File: src/rtl/scope_pkg.sv
// Shared types and frame constants for the preamp/ADC serial controller.
// Bit-window indices count SCK rising edges from 1.
package scope_pkg;

  typedef enum logic [2:0] {
    ST_IDLE,
    ST_AMP_SETUP,
    ST_AMP_BIT,
    ST_AMP_HOLD,
    ST_CONV,
    ST_CONV_WAIT,
    ST_ADC_BIT,
    ST_GAP
  } state_e;

  localparam int ADC_FRAME_BITS = 34;
  localparam int AMP_BITS       = 8;
  localparam int ADC_RAW_W      = 14;
  localparam int ADC_A_FIRST    = 3;
  localparam int ADC_A_LAST     = 16;
  localparam int ADC_B_FIRST    = 19;
  localparam int ADC_B_LAST     = 32;
  localparam int BIT_CNT_W      = 6;

  function automatic logic in_window(input logic [BIT_CNT_W-1:0] edge_num,
                                     input int first, input int last);
    return (int'(edge_num) >= first) && (int'(edge_num) <= last);
  endfunction

endpackage

File: src/rtl/spi_bit_engine.sv
// SCK generator and bit counter shared by gain and ADC frames.
// Each bit period is CLK_DIV low cycles followed by CLK_DIV high cycles.
module spi_bit_engine
  import scope_pkg::*;
#(
  parameter int CLK_DIV = 4
) (
  input  logic                 clk,
  input  logic                 rst,
  input  logic                 start,
  input  logic [BIT_CNT_W-1:0] nbits,
  output logic                 sck,
  output logic                 rise,
  output logic                 period_end,
  output logic                 done,
  output logic [BIT_CNT_W-1:0] bit_idx
);

  localparam int PERIOD = 2 * CLK_DIV;
  localparam int CNT_W  = $clog2(PERIOD);

  logic                 active_q, active_d;
  logic [CNT_W-1:0]     cnt_q, cnt_d;
  logic [BIT_CNT_W-1:0] bit_q, bit_d;
  logic                 sck_q, sck_d;

  // rise marks the last low cycle: data is captured on the same edge SCK goes high
  assign rise       = active_q && (cnt_q == CNT_W'(CLK_DIV - 1));
  assign period_end = active_q && (cnt_q == CNT_W'(PERIOD - 1));
  assign done       = period_end && (bit_q == nbits - BIT_CNT_W'(1));
  assign bit_idx    = bit_q;
  assign sck        = sck_q;

  always_comb begin
    active_d = active_q;
    cnt_d    = cnt_q;
    bit_d    = bit_q;
    if (start) begin
      active_d = 1'b1;
      cnt_d    = '0;
      bit_d    = '0;
    end else if (active_q) begin
      if (period_end) begin
        cnt_d = '0;
        if (done) active_d = 1'b0;
        else      bit_d    = bit_q + BIT_CNT_W'(1);
      end else begin
        cnt_d = cnt_q + CNT_W'(1);
      end
    end
    sck_d = active_d && (cnt_d >= CNT_W'(CLK_DIV));
  end

  always_ff @(posedge clk) begin
    if (rst) begin
      active_q <= 1'b0;
      cnt_q    <= '0;
      bit_q    <= '0;
      sck_q    <= 1'b0;
    end else begin
      active_q <= active_d;
      cnt_q    <= cnt_d;
      bit_q    <= bit_d;
      sck_q    <= sck_d;
    end
  end

endmodule

File: src/rtl/spi_amp_adc_ctrl.sv
// Preamp gain writer and dual-channel ADC frame reader on one SPI bus.
// All pins are registered from the next-state so they move one cycle after acceptance.
module spi_amp_adc_ctrl
  import scope_pkg::*;
#(
  parameter int CLK_DIV    = 4,
  parameter int CONV_PULSE = 2,
  parameter int CONV_GAP   = 16,
  parameter int SAMPLE_W   = 14
) (
  input  logic                clk,
  input  logic                rst,
  input  logic [3:0]          gain_a,
  input  logic [3:0]          gain_b,
  input  logic                gain_wr,
  input  logic                start,
  input  logic                continuous,
  output logic                busy,
  output logic                gain_ack,
  output logic [7:0]          gain_echo,
  output logic [SAMPLE_W-1:0] sample_a,
  output logic [SAMPLE_W-1:0] sample_b,
  output logic                sample_valid,
  output logic                SPI_SCK,
  output logic                SPI_MOSI,
  output logic                AMP_CS,
  output logic                AD_CONV,
  input  logic                AMP_DOUT,
  input  logic                AD_DOUT
);

  localparam int WAIT_W = 16;

  state_e                state_q, state_d;
  logic [WAIT_W-1:0]     wait_q, wait_d;
  logic                  gain_pend_q, gain_pend_d;
  logic                  start_pend_q, start_pend_d;
  logic [7:0]            pend_word_q, pend_word_d;
  logic [7:0]            amp_sr_q, amp_sr_d;
  logic [7:0]            echo_sr_q, echo_sr_d;
  logic [ADC_RAW_W-1:0]  sh_a_q, sh_a_d, sh_b_q, sh_b_d;
  logic [SAMPLE_W-1:0]   sample_a_q, sample_a_d, sample_b_q, sample_b_d;
  logic [7:0]            gain_echo_q, gain_echo_d;
  logic                  gain_ack_q, gain_ack_d;
  logic                  sample_valid_q, sample_valid_d;
  logic                  mosi_q, mosi_d;
  logic                  cs_q, cs_d;
  logic                  conv_q, conv_d;
  logic                  busy_q, busy_d;

  logic                  eng_start, eng_rise, eng_period_end, eng_done;
  logic [BIT_CNT_W-1:0]  eng_bit, eng_nbits, edge_num;
  logic                  gain_req, conv_req, dispatch, go_amp, go_conv;

  assign eng_nbits = (state_q == ST_ADC_BIT) ? BIT_CNT_W'(ADC_FRAME_BITS)
                                             : BIT_CNT_W'(AMP_BITS);
  assign edge_num  = eng_bit + BIT_CNT_W'(1);

  spi_bit_engine #(.CLK_DIV(CLK_DIV)) u_engine (
    .clk        (clk),
    .rst        (rst),
    .start      (eng_start),
    .nbits      (eng_nbits),
    .sck        (SPI_SCK),
    .rise       (eng_rise),
    .period_end (eng_period_end),
    .done       (eng_done),
    .bit_idx    (eng_bit)
  );

  always_comb begin
    state_d        = state_q;
    wait_d         = (wait_q != '0) ? wait_q - WAIT_W'(1) : wait_q;
    pend_word_d    = gain_wr ? {gain_b, gain_a} : pend_word_q;
    amp_sr_d       = amp_sr_q;
    echo_sr_d      = echo_sr_q;
    sh_a_d         = sh_a_q;
    sh_b_d         = sh_b_q;
    sample_a_d     = sample_a_q;
    sample_b_d     = sample_b_q;
    gain_echo_d    = gain_echo_q;
    gain_ack_d     = 1'b0;
    sample_valid_d = 1'b0;
    mosi_d         = mosi_q;
    eng_start      = 1'b0;
    dispatch       = 1'b0;
    go_amp         = 1'b0;
    go_conv        = 1'b0;
    gain_req       = gain_wr | gain_pend_q;
    conv_req       = (start & ~continuous) | start_pend_q | continuous;

    case (state_q)
      ST_IDLE: dispatch = 1'b1;
      ST_AMP_SETUP: if (wait_q == '0) begin
        state_d   = ST_AMP_BIT;
        eng_start = 1'b1;
        mosi_d    = amp_sr_q[7];
        amp_sr_d  = {amp_sr_q[6:0], 1'b0};
      end
      ST_AMP_BIT: begin
        if (eng_rise) echo_sr_d = {echo_sr_q[6:0], AMP_DOUT};
        if (eng_done) begin
          state_d = ST_AMP_HOLD;
          wait_d  = WAIT_W'(CLK_DIV - 1);
          mosi_d  = 1'b0;
        end else if (eng_period_end) begin
          mosi_d   = amp_sr_q[7];
          amp_sr_d = {amp_sr_q[6:0], 1'b0};
        end
      end
      ST_AMP_HOLD: if (wait_q == '0) begin
        gain_ack_d  = 1'b1;
        gain_echo_d = echo_sr_q;
        dispatch    = 1'b1;
      end
      ST_CONV: if (wait_q == '0) begin
        state_d = ST_CONV_WAIT;
        wait_d  = WAIT_W'(CLK_DIV - 1);
      end
      ST_CONV_WAIT: if (wait_q == '0) begin
        state_d   = ST_ADC_BIT;
        eng_start = 1'b1;
      end
      ST_ADC_BIT: begin
        if (eng_rise && in_window(edge_num, ADC_A_FIRST, ADC_A_LAST))
          sh_a_d = {sh_a_q[ADC_RAW_W-2:0], AD_DOUT};
        if (eng_rise && in_window(edge_num, ADC_B_FIRST, ADC_B_LAST))
          sh_b_d = {sh_b_q[ADC_RAW_W-2:0], AD_DOUT};
        if (eng_done) begin
          sample_a_d     = sh_a_q[ADC_RAW_W-1 -: SAMPLE_W];
          sample_b_d     = sh_b_q[ADC_RAW_W-1 -: SAMPLE_W];
          sample_valid_d = 1'b1;
          if (continuous && !gain_req) begin
            state_d = ST_GAP;
            wait_d  = WAIT_W'(CONV_GAP - 1);
          end else begin
            dispatch = 1'b1;
          end
        end
      end
      ST_GAP: if (gain_req || !continuous || wait_q == '0) dispatch = 1'b1;
      default: state_d = ST_IDLE;
    endcase

    // A pending gain write always wins over a conversion request
    if (dispatch) begin
      if (gain_req)      go_amp  = 1'b1;
      else if (conv_req) go_conv = 1'b1;
      else               state_d = ST_IDLE;
    end
    if (go_amp) begin
      state_d   = ST_AMP_SETUP;
      wait_d    = WAIT_W'(CLK_DIV - 1);
      amp_sr_d  = pend_word_d;
      echo_sr_d = '0;
    end
    if (go_conv) begin
      state_d = ST_CONV;
      wait_d  = WAIT_W'(CONV_PULSE - 1);
    end

    gain_pend_d  = go_amp  ? 1'b0 : (gain_pend_q | gain_wr);
    start_pend_d = go_conv ? 1'b0 : (start_pend_q | (start & ~continuous));

    cs_d   = !(state_d inside {ST_AMP_SETUP, ST_AMP_BIT, ST_AMP_HOLD});
    conv_d = (state_d == ST_CONV);
    busy_d = (state_d != ST_IDLE);
  end

  always_ff @(posedge clk) begin
    if (rst) begin
      state_q        <= ST_IDLE;
      wait_q         <= '0;
      gain_pend_q    <= 1'b0;
      start_pend_q   <= 1'b0;
      pend_word_q    <= '0;
      amp_sr_q       <= '0;
      echo_sr_q      <= '0;
      sh_a_q         <= '0;
      sh_b_q         <= '0;
      sample_a_q     <= '0;
      sample_b_q     <= '0;
      gain_echo_q    <= '0;
      gain_ack_q     <= 1'b0;
      sample_valid_q <= 1'b0;
      mosi_q         <= 1'b0;
      cs_q           <= 1'b1;
      conv_q         <= 1'b0;
      busy_q         <= 1'b0;
    end else begin
      state_q        <= state_d;
      wait_q         <= wait_d;
      gain_pend_q    <= gain_pend_d;
      start_pend_q   <= start_pend_d;
      pend_word_q    <= pend_word_d;
      amp_sr_q       <= amp_sr_d;
      echo_sr_q      <= echo_sr_d;
      sh_a_q         <= sh_a_d;
      sh_b_q         <= sh_b_d;
      sample_a_q     <= sample_a_d;
      sample_b_q     <= sample_b_d;
      gain_echo_q    <= gain_echo_d;
      gain_ack_q     <= gain_ack_d;
      sample_valid_q <= sample_valid_d;
      mosi_q         <= mosi_d;
      cs_q           <= cs_d;
      conv_q         <= conv_d;
      busy_q         <= busy_d;
    end
  end

  assign busy         = busy_q;
  assign gain_ack     = gain_ack_q;
  assign gain_echo    = gain_echo_q;
  assign sample_a     = sample_a_q;
  assign sample_b     = sample_b_q;
  assign sample_valid = sample_valid_q;
  assign SPI_MOSI     = mosi_q;
  assign AMP_CS       = cs_q;
  assign AD_CONV      = conv_q;

endmodule
File: config.mk
export PLATFORM = asap7
export DESIGN_NAME = spi_amp_adc_ctrl
export DESIGN_NICKNAME = d
export VERILOG_FILES = /design/src/rtl/scope_pkg.sv /design/src/rtl/spi_bit_engine.sv /design/src/rtl/spi_amp_adc_ctrl.sv
export SDC_FILE = /design/constraint.sdc
export NUM_CORES = 1
export LEC_CHECK = 0
export ABC_AREA = 1
export BUFFER_PORTS_ARGS = -buffer_cell BUFx3_ASAP7_75t_R
export CAP_MARGIN = 0
export CORE_ASPECT_RATIO = 0.7
export CORE_UTILIZATION = 60
export CORNER = BC
export CTS_BUF_LIST = BUFx8_ASAP7_75t_R
export CTS_CLUSTER_DIAMETER = 10
export DETAILED_ROUTE_END_ITERATION = 7
export HOLD_SLACK_MARGIN = 8.0
export MAX_ROUTING_LAYER = M5
export PLACE_DENSITY = 0.8
export REMOVE_ABC_BUFFERS = 1
export SYNTH_ARGS = -nofsm -noshare
export SYNTH_HDL_FRONTEND = slang
export SYNTH_HIERARCHICAL = 1
export SYNTH_MINIMUM_KEEP_SIZE = 0
export SYNTH_SLANG_ARGS = --single-unit
File: constraint.sdc
# times in ps, capacitances in fF
create_clock -name clk -period 1125 [get_ports clk]
set_clock_uncertainty 20 [all_clocks]
set_input_delay 56.25 -clock clk [delete_from_list [all_inputs] [get_ports clk]]
set_output_delay 56.25 -clock clk [all_outputs]
set_load 3 [all_outputs]
==> qor.txt, run 1 <==
status: finished, final reports clean
Yosys top cell area share: 0.400
area grow syn2layout: 10.0%
Arrival @ worst endpoint: 611 ps
CTS tree: done
Root Driver: BUFx8
area leader, netlist: DFFHQNx1
Placer Congestion: 0.612
Critical R2R Launch: state_q[1]
Core Box Area: 151 um2
sequential area share after synthesis: 0.400
Worst-Skew Late Latency: 47 ps
drt first pass iters: 4
vias: 5614
CP delay by family, top: simple AND/OR/NAND/NOR gates
vias in the first global route: 5455
Crit path depth: 16
Residual DRC: 0
final hold violations: 0
Crit. End Element: flop
area taken by multi-input logic gates: 46.1 um2
diode count: 0
Worst Tran Pin Value: 181 ps
hold crit path type: input port to flop
Worst Path Buf+Inv: 2
min-delay src: gain_a[0]
Layout Utilization: 0.667
row count: 38
die footprint: 207 um2
TNS Setup: 0 ps
Worst path max stage delay: 76 ps
Seq cells post-synth: 126
worst-path fanout max: 30
IO Count: 58
DP Worst Slack: 531 ps
R2R cell count: 16
crit path cell chain: INVx1, NAND2x1, NOR2x1, INVx1, NOR2x2, NAND3x1, XNOR2x2, NAND3x2, NOR2x1, NAND3x1, OAI21x1, NAND2x1, AOI21x1, NOR2x2, NAND2x2, NOR3x1
vias per inst: 6.49
crit path from: state_q[1]
Fmax achieved: 1680 MHz
Avg Cell Area, Syn: 0.127 um2
Fillers: 770
Synthesis Warnings: 33
WL/cell: 1.68 um
Hold Worst Slack: 10.6 ps
Period minus WS final: 595 ps
DR iter-0 viols: 106
final instance count without filler cells: 865
crit start category: flop
Hold Path Stages: 2
Pleak: 64.9 nW
share of post-route cells with drive strength above 1: 0.313
die span in y: 12.3 um
CP max stage cell: NAND3x1
global-route wire length before repair: 2430 um
Seq. cell area: 36.7 um2
HPWL Detailed: 1080 um
Layout Nets: 791
max-slew violations: 0
post-route clock period utilization: 0.529
buffer depth of the longest clock path: 2
WP data required: 1141 ps
maxcap violations: 0
Total Wirelength: 1460 um
RSZ-0062 raised after global routing: false
power density over the cells: 5770 mW/mm2
H-tree Lvls: 4
worst setup margin: 530 ps
# setup viols final: 0
Die Wd: 16.8 um
Synth Instances: 725
CTS clk-pin slew, worst paths: 12 ps
port bufs: 57
Synth cell types: 32
kind of critical path: flop to flop
Inserted Clock Buffers: 17
# Post-CTS Setup Buffers: 0
total grt overflow: 0
Inst Count DP: 833
pin count of the biggest net entering global routing: 65
Synth Cell Area: 91.8 um2
Starting Density: 0.607
peak supply drop: 2.68 mV
CTS sink cnt: 126
top cells by area, synth: DFFHQNx1, OA21x2, NOR2x1
cts hold-fix bufs: 0
Post-CTS Resized: 0
Final ANT Viol Nets: 0
worst rel slew slack: 0.435
Overall Global Routing Usage: 0.116
## synth_stat cells
| library cell | n |
|---|---|
| BUFx3 | 7 |
| OAI21x1 | 25 |
| NOR2x1 | 71 |
| AND4x1 | 3 |
| AND2x2 | 17 |
| AOI211x1 | 8 |
| NAND3x2 | 3 |
| AO22x1 | 1 |
| NAND2x1 | 69 |
| DFFHQNx1 | 126 |
| XOR2x2 | 10 |
| INVx6 | 1 |
| XOR2x1 | 1 |
| OA211x2 | 39 |
| INVx2 | 8 |
| OR4x1 | 1 |
| XNOR2x2 | 4 |
| BUFx6f | 2 |
| TIELOx1 | 1 |
| NOR2x2 | 8 |
| AND3x1 | 22 |
| OA21x2 | 61 |
| AOI21x1 | 22 |
| OR3x1 | 2 |
| INVx1 | 126 |
| BUFx2 | 23 |
| NAND2x2 | 9 |
| AO21x1 | 31 |
| BUFx4f | 2 |
| NAND3x1 | 7 |
| NOR3x1 | 14 |
| XNOR2x1 | 1 |
## registers in the layout (all words and copies together) (netlist names)
register / count
wait_q: 16
sample_a: 14
sample_b: 14
sh_a_q: 14
sh_b_q: 14
amp_sr_q: 8
echo_sr_q: 8
gain_echo: 8
pend_word_q: 8
u_engine/bit_idx: 6
state_q: 3
u_engine/cnt_q: 3
AD_CONV: 1
AMP_CS: 1
SPI_MOSI: 1
busy: 1
gain_ack: 1
gain_pend_q: 1
sample_valid: 1
start_pend_q: 1
u_engine/active_q: 1
u_engine/sck: 1
## routing by layer
metal,vias to the layer above,track usage,wire [um]
M2,2965,0.218,670
M7,-,-,0
M6,0,-,0
M4,47,0.0314,99
M1,2394,-,-
M3,208,0.160,645
M5,0,0.0264,39
## kinds of logic (layout without fill, tap and decap cells)
group                  count (synthesis)  count (layout)  share of synthesized area
AND/OR/NAND/NOR                      226             226                      0.250
AO/OA/AOI/OAI                        187             187                      0.223
buffers and inverters                169             225                     0.0971
flip-flops                           126             126                      0.400
XOR/XNOR                              16              16                     0.0283
other                                  1               9                   0.000477
## report_power, final
group	internal [mW]	switching, mW
Clock	0.0846	0.0678
Combinational	0.0823	0.131
Sequential	0.201	0.0161
## through the flow
| step | power [mW] | area [um2] |
|---|---|---|
| 2_1_floorplan | 0.414 | 89.3 |
| 3_3_place_gp | 0.431 | 96.6 |
| 6_report | 0.583 | 101 |
| 5_1_grt | 0.600 | 101 |
| 3_5_place_dp | 0.435 | 96.6 |
| 4_1_cts | 0.584 | 101 |
## path summary, 6_finish.rpt
kind / slack (ps) / endpoint
setup / recovery: 530 / wait_q[7]
hold / removal: 11 / pend_word_q[0]
setup reg to reg: 530 / wait_q[7]
hold reg to reg: 17 / sample_a[13]
## area by class of cell
| cell class | instances | area share |
|---|---|---|
| flip-flops and latches | 126 | 0.364 |
| well taps | 76 | 0.0220 |
| inverters | 135 | 0.0604 |
| repair buffers | 58 | 0.0503 |
| clock buffers | 20 | 0.0347 |
| clock inverters | 12 | 0.00852 |
| multi-input cells | 429 | 0.456 |
| tie cells | 9 | 0.00390 |
## cells in the final DEF (no fill, tap or decap), types with 9 or more instances in the layout
master	n
NAND2x2	9
DFFHQNx1	126
AND3x1	22
NAND2x1	69
INVx1	129
BUFx3	58
OA21x2	61
AOI21x1	22
BUFx8	20
INVx2	10
AO21x1	31
TIELOx1	9
OA211x2	39
XOR2x2	10
AND2x2	17
OAI21x1	25
NOR2x1	71
NOR3x1	14
Note: power is estimated with default switching activity, not from simulation.
==> run 2: changes to the inputs <==
Clock period 1125 ps to 580 ps, I/O delays scaled along.
==> run 2 against run 1 <==
Net effect:
- critical path depth unchanged
- worst hold slack gained 2.1 ps
- via count up 6.6%
- worst setup slack worse by 480 ps
- utilization up 2.5 points
- sequential cell count stayed put
==> qor.txt, run 2 (synthesis results as in run 1) <==
status: finished, final reports clean
# setup viols final: 0 (unchanged)
buffer depth of the longest clock path: 2 (unchanged)
clock power share: 0.258 (-0.003)
worst setup margin: 53.2 ps (-476 ps)
area grow syn2layout: 14.2%
Critical R2R Launch: state_q[1]
sequential power share: 0.370 (-0.003)
max FFs per register: 16 (unchanged)
row count: 38 (unchanged)
RSZ-0062 raised after global routing: false
cell area after layout: 105 um2 (+3.8%)
peak supply drop: 5.89 mV (+120%)
Fmax achieved: 1900 MHz (+13%)
power density over the cells: 10900 mW/mm2 (+88%)
WL/cell: 1.70 um (+1.4%)
DR iter-0 viols: 113 (+6.6%)
final instance count without filler cells: 915 (+5.8%)
worst-path fanout max: 15 (-50%)
# Post-CTS Setup Buffers: 0 (unchanged)
Residual DRC: 0 (unchanged)
Overall Global Routing Usage: 0.126 (+0.0107)
Sw Share: 0.378 (+0.00920)
Inserted Clock Buffers: 17 (unchanged)
Crit. End Element: flop
post-route clock period utilization: 0.908 (+0.379)
Hold Path Stages: 6 (+4)
worst rel slew slack: 0.502 (+0.0667)
Final ANT Viol Nets: 0 (unchanged)
Placed Area: 96.8 um2 (+0.18%)
Post-CTS Resized: 0 (unchanged)
Placer Congestion: 0.598 (-2.3%)
Inst Count DP: 835 (+0.24%)
hold crit path type: input port to flop
internal power: 708 uW (+92%)
Layout Utilization: 0.693 (+0.0254)
die span in y: 12.3 um (unchanged)
WP data required: 594 ps (-547 ps)
maxcap violations: 0 (unchanged)
max-slew violations: 0 (unchanged)
die footprint: 207 um2 (unchanged)
Worst Tran Pin Value: 159 ps (-21.3 ps)
H-tree Lvls: 4 (unchanged)
most frequent cells in the layout: DFFHQNx1, INVx1, NOR2x1, NAND2x1, OA21x2
Root Driver: BUFx8
Arrival @ worst endpoint: 541 ps (-70 ps)
CTS tree: done
IO Count: 58 (unchanged)
R2R cell count: 16 (unchanged)
vias: 5982 (+6.6%)
min-delay src: start
total grt overflow: 0 (unchanged)
Core Box Area: 151 um2 (unchanged)
Net Switching: 430 uW (+100%)
kind of critical path: flop to flop
Biggest register: wait_q
Worst-Skew Late Latency: 49 ps (+2 ps)
Period minus WS final: 527 ps (-68.7 ps)
TNS Setup: 0 ps (unchanged)
diode count: 0 (unchanged)
crit path from: state_q[1]
final hold violations: 0 (unchanged)
pin count of the biggest net entering global routing: 69 (+6.2%)
crit start category: flop
drt first pass iters: 4 (unchanged)
Pleak: 67.3 nW (+3.7%)
Layout Nets: 842 (+6.4%)
global-route wire length before repair: 2650 um (+9.0%)
port bufs: 57 (unchanged)
Starting Density: 0.607 (unchanged)
vias per inst: 6.54 (+0.73%)
CTS clk-pin slew, worst paths: 12 ps (about the same)
vias in the first global route: 5859 (+7.4%)
HPWL Detailed: 1060 um (-1.9%)
share of post-route cells with drive strength above 1: 0.358 (+0.0445)
Total Wirelength: 1560 um (+7.2%)
CTS sink cnt: 126 (unchanged)
Die Wd: 16.8 um (unchanged)
Comb power frac: 0.372 (+0.006)
DP Worst Slack: 58.3 ps (-472 ps)
[run 2: changes by cell type in the layout (fill, tap and decap cells not counted), moves of 2 or more]
cell	before	now
BUFx2	0	49
BUFx3	58	60
BUFx8	20	18
INVx1	129	126
INVx4	3	5
[run 2: area by class of cell]
cell class / count / area (um2)
tap: 76 / 2.22
multi-input combinational: 429 / 46.1
clock inverter: 13 / 1.31
inverter: 135 / 6.09
timing repair buffer: 109 / 8.82
fill: 720 / 46.5
sequential: 126 / 36.7
clock buffer: 18 / 3.15
tie: 9 / 0.394
[run 2: through the flow]
stage,power [mW],hold WS [ps]
floorplan,0.802,3.73
global placement,0.837,17.7
detailed placement,0.845,17.7
CTS,1.14,9.55
global route,1.17,12.5
finish,1.14,12.6
[run 2: worst max-delay path: stages, from the launching register on]
cell      delay, ps
DFFHQNx1         60
INVx1            13
NAND2x1          23
NOR2x1           41
INVx1            28
NOR2x2           22
NAND3x1          23
XNOR2x2          31
NAND3x2          12
NOR2x1           16
NAND3x1          20
OAI21x1          10
NAND2x1          40
AOI21x1          60
NOR2x2           44
NAND2x2          28
NOR2x1           12
[run 2: path summary, 6_finish.rpt]
path / end / slack (ps)
min: start_pend_q / 13
max reg2reg: wait_q[3] / 53
min reg2reg: sample_a[13] / 18
max: wait_q[3] / 53
[run 2: routing by layer]
metal  global-route usage  part of all wire  vias up  wire (um)
M5                 0.0238             0.022        0         35
M3                  0.185              0.47      230        731
M1                      -                 -     2495          -
M4                 0.0333             0.076       49        118
M6                      -                 0        0          0
M2                  0.232              0.43     3208        674
M7                      -                 0        -          0
[run 2: repair_timing]
action                                  in CTS  in global routing
hold buffers                                49                  0
endpoints found under the setup margin       0                  0
hold endpoints to repair                    28                  0
[run 2: power by group through the flow]
stage	Clock (mW)	Combinational, mW	Sequential (mW)
final	0.294	0.423	0.421
after global routing	0.306	0.445	0.423
after CTS	0.295	0.423	0.421
after detailed placement	0	0.413	0.432
after global placement	0	0.406	0.431
after floorplan	0	0.374	0.428
==> run 3: changes to the inputs <==
Settings changed: CORE_UTILIZATION 60 to 40, PLACE_DENSITY 0.8 to 0.57.
==> run 3 against run 2 <==
Net effect:
- final cell count up 1.7%
- critical path depth unchanged
- worst hold slack worse by 1.5 ps
- highest routed layer unchanged
==> qor.txt, run 3 (synthesis results as in run 1) <==
final hold violations: 0 (unchanged)
crit path from: state_q[1]
Starting Density: 0.410 (-0.197)
buffer depth of the longest clock path: 2 (unchanged)
worst setup margin: 53.1 ps (-0.126 ps)
max FFs per register: 16 (unchanged)
vias per inst: 6.40 (-2.2%)
die footprint: 295 um2 (+42%)
Inserted Clock Buffers: 17 (unchanged)
Final ANT Viol Nets: 0 (unchanged)
total grt overflow: 0 (unchanged)
Core Box Area: 224 um2 (+48%)
CP delay by family, top: simple AND/OR/NAND/NOR gates
# setup viols final: 0 (unchanged)
worst rel slew slack: 0.317 (-0.185)
vias: 5955 (-0.45%)
CTS clk-pin slew, worst paths: 12 ps (about the same)
vias in the first global route: 5584 (-4.7%)
Crit. End Element: flop
R2R cell count: 16 (unchanged)
DR iter-0 viols: 111 (-1.8%)
Layout Nets: 842 (unchanged)
area taken by multi-input logic gates: 46.1 um2 (unchanged)
Period minus WS final: 527 ps (+0.126 ps)
diode count: 0 (unchanged)
r2r endpoint: wait_q[7]
post-route clock period utilization: 0.909 (about the same)
Placer Congestion: 0.594 (-0.69%)
CTS tree: done
Seq. cell area: 36.7 um2 (unchanged)
port bufs: 57 (unchanged)
Arrival @ worst endpoint: 542 ps (about the same)
die span in y: 14.7 um (+19%)
WL/cell: 1.74 um (+1.9%)
hold crit path type: input port to flop
Biggest register: wait_q
commonest non-fill, non-tap cell in the layout: INVx1
area grow syn2layout: 14.4%
crit start category: flop
crit path cell chain: INVx1, NAND2x1, NOR2x1, INVx1, NOR2x2, NAND3x1, XNOR2x2, NAND3x2, NOR2x1, NAND3x1, OAI21x1, NAND2x1, AOI21x1, NOR2x2, NAND2x2, NOR3x1
Die Wd: 20.1 um (+20%)
# Post-CTS Setup Buffers: 0 (unchanged)
CTS sink cnt: 126 (unchanged)
drt first pass iters: 3 (-1)
Worst Tran Pin Value: 219 ps (+59.2 ps)
TNS Setup: 0 ps (unchanged)
global-route wire length before repair: 2660 um (+0.34%)
flop-to-flop setup slack: 53 ps (about the same)
IO Count: 58 (unchanged)
RSZ-0062 raised after global routing: false
kind of critical path: flop to flop
Residual DRC: 0 (unchanged)
share of post-route cells with drive strength above 1: 0.356 (-0.00119)
DP Worst Slack: 52.0 ps (-6.27 ps)
Worst-Skew Late Latency: 47 ps (about the same)
CP max stage cell: AOI21x1
worst-path fanout max: 15 (unchanged)
Worst path max stage delay: 60 ps (about the same)
CP Capture Point: wait_q[7]
row count: 46 (+21%)
HPWL Detailed: 1110 um (+4.5%)
Root Driver: BUFx8
Fillers: 1155 (+60%)
Total Wirelength: 1620 um (+3.7%)
most frequent cells in the layout: INVx1, DFFHQNx1, NOR2x1, NAND2x1, OA21x2
Overall Global Routing Usage: 0.0903 (-0.0361)
Pleak: 67.3 nW (-0.11%)
WP data required: 595 ps (about the same)
Worst Path Buf+Inv: 2 (unchanged)
Critical R2R Launch: state_q[1]
H-tree Lvls: 4 (unchanged)
Crit path depth: 16 (unchanged)
pin count of the biggest net entering global routing: 76 (+10%)
power density over the cells: 10800 mW/mm2 (-0.38%)
peak supply drop: 2.78 mV (-53%)
Fmax achieved: 1900 MHz (about the same)
status: finished, final reports clean
maxcap violations: 0 (unchanged)
max-slew violations: 0 (unchanged)
==> run 3: how the worst min path moves through the flow <==
stage / startpoint / end / cells after the start
finish: start / start_pend_q / 6
global route: start / start_pend_q / 6
CTS: start / start_pend_q / 6
detailed placement: sh_a_q[13] / sample_a[13] / 1
global placement: sh_a_q[13] / sample_a[13] / 1
floorplan: rst / u_engine/active_q / 1
==> run 3: power breakdown <==
group          leakage (nW)  switching [mW]  internal (mW)
Combinational          43.2           0.257          0.167
Clock                  3.48           0.135          0.157
Sequential             20.6          0.0312          0.390
Total                  67.3           0.423          0.713
==> run 3: final cells by class <==
| cell class | count | area share |
|---|---|---|
| inverter | 135 | 0.0582 |
| sequential | 126 | 0.350 |
| multi-input combinational | 429 | 0.439 |
| clock inverter | 12 | 0.00833 |
| tie | 9 | 0.00375 |
| timing repair buffer | 109 | 0.0839 |
| clock buffer | 19 | 0.0317 |
| tap | 92 | 0.0256 |
==> run 3: what timing repair did <==
item                                    in CTS  in global routing
endpoints found under the setup margin       0                  0
hold buffers                                50                  0
gates resized for setup                      0                  0
hold endpoints to repair                    28                  0
==> run 3: metrics by stage <==
stage                     power, mW  utilization  instance area (um2)  hold WS [ps]  std cells
after detailed placement      0.846        0.434                 97.1          18.2        850
final                          1.14        0.469                  105          11.1        931
after CTS                      1.14        0.469                  105          9.34        931
after global routing           1.17        0.469                  105          10.8        931
after floorplan               0.802            -                 89.3          3.73        699
after global placement        0.842        0.434                 97.1          17.1        850
==> run 3: layer usage <==
| layer | wire length [um] | GRT usage |
|---|---|---|
| M2 | 804 | 0.178 |
| M3 | 683 | 0.120 |
| M4 | 100 | 0.0274 |
| M5 | 29 | 0.0156 |
| M6 | 0 | - |
| M7 | 0 | - |
==> run 3: tightest hold or removal path: cells and delay by family <==
kind / cells / cell delay [ps]
AO/OA/AOI/OAI: 1 / 14
buffers and inverters: 4 / 33
AND/OR/NAND/NOR: 1 / 13
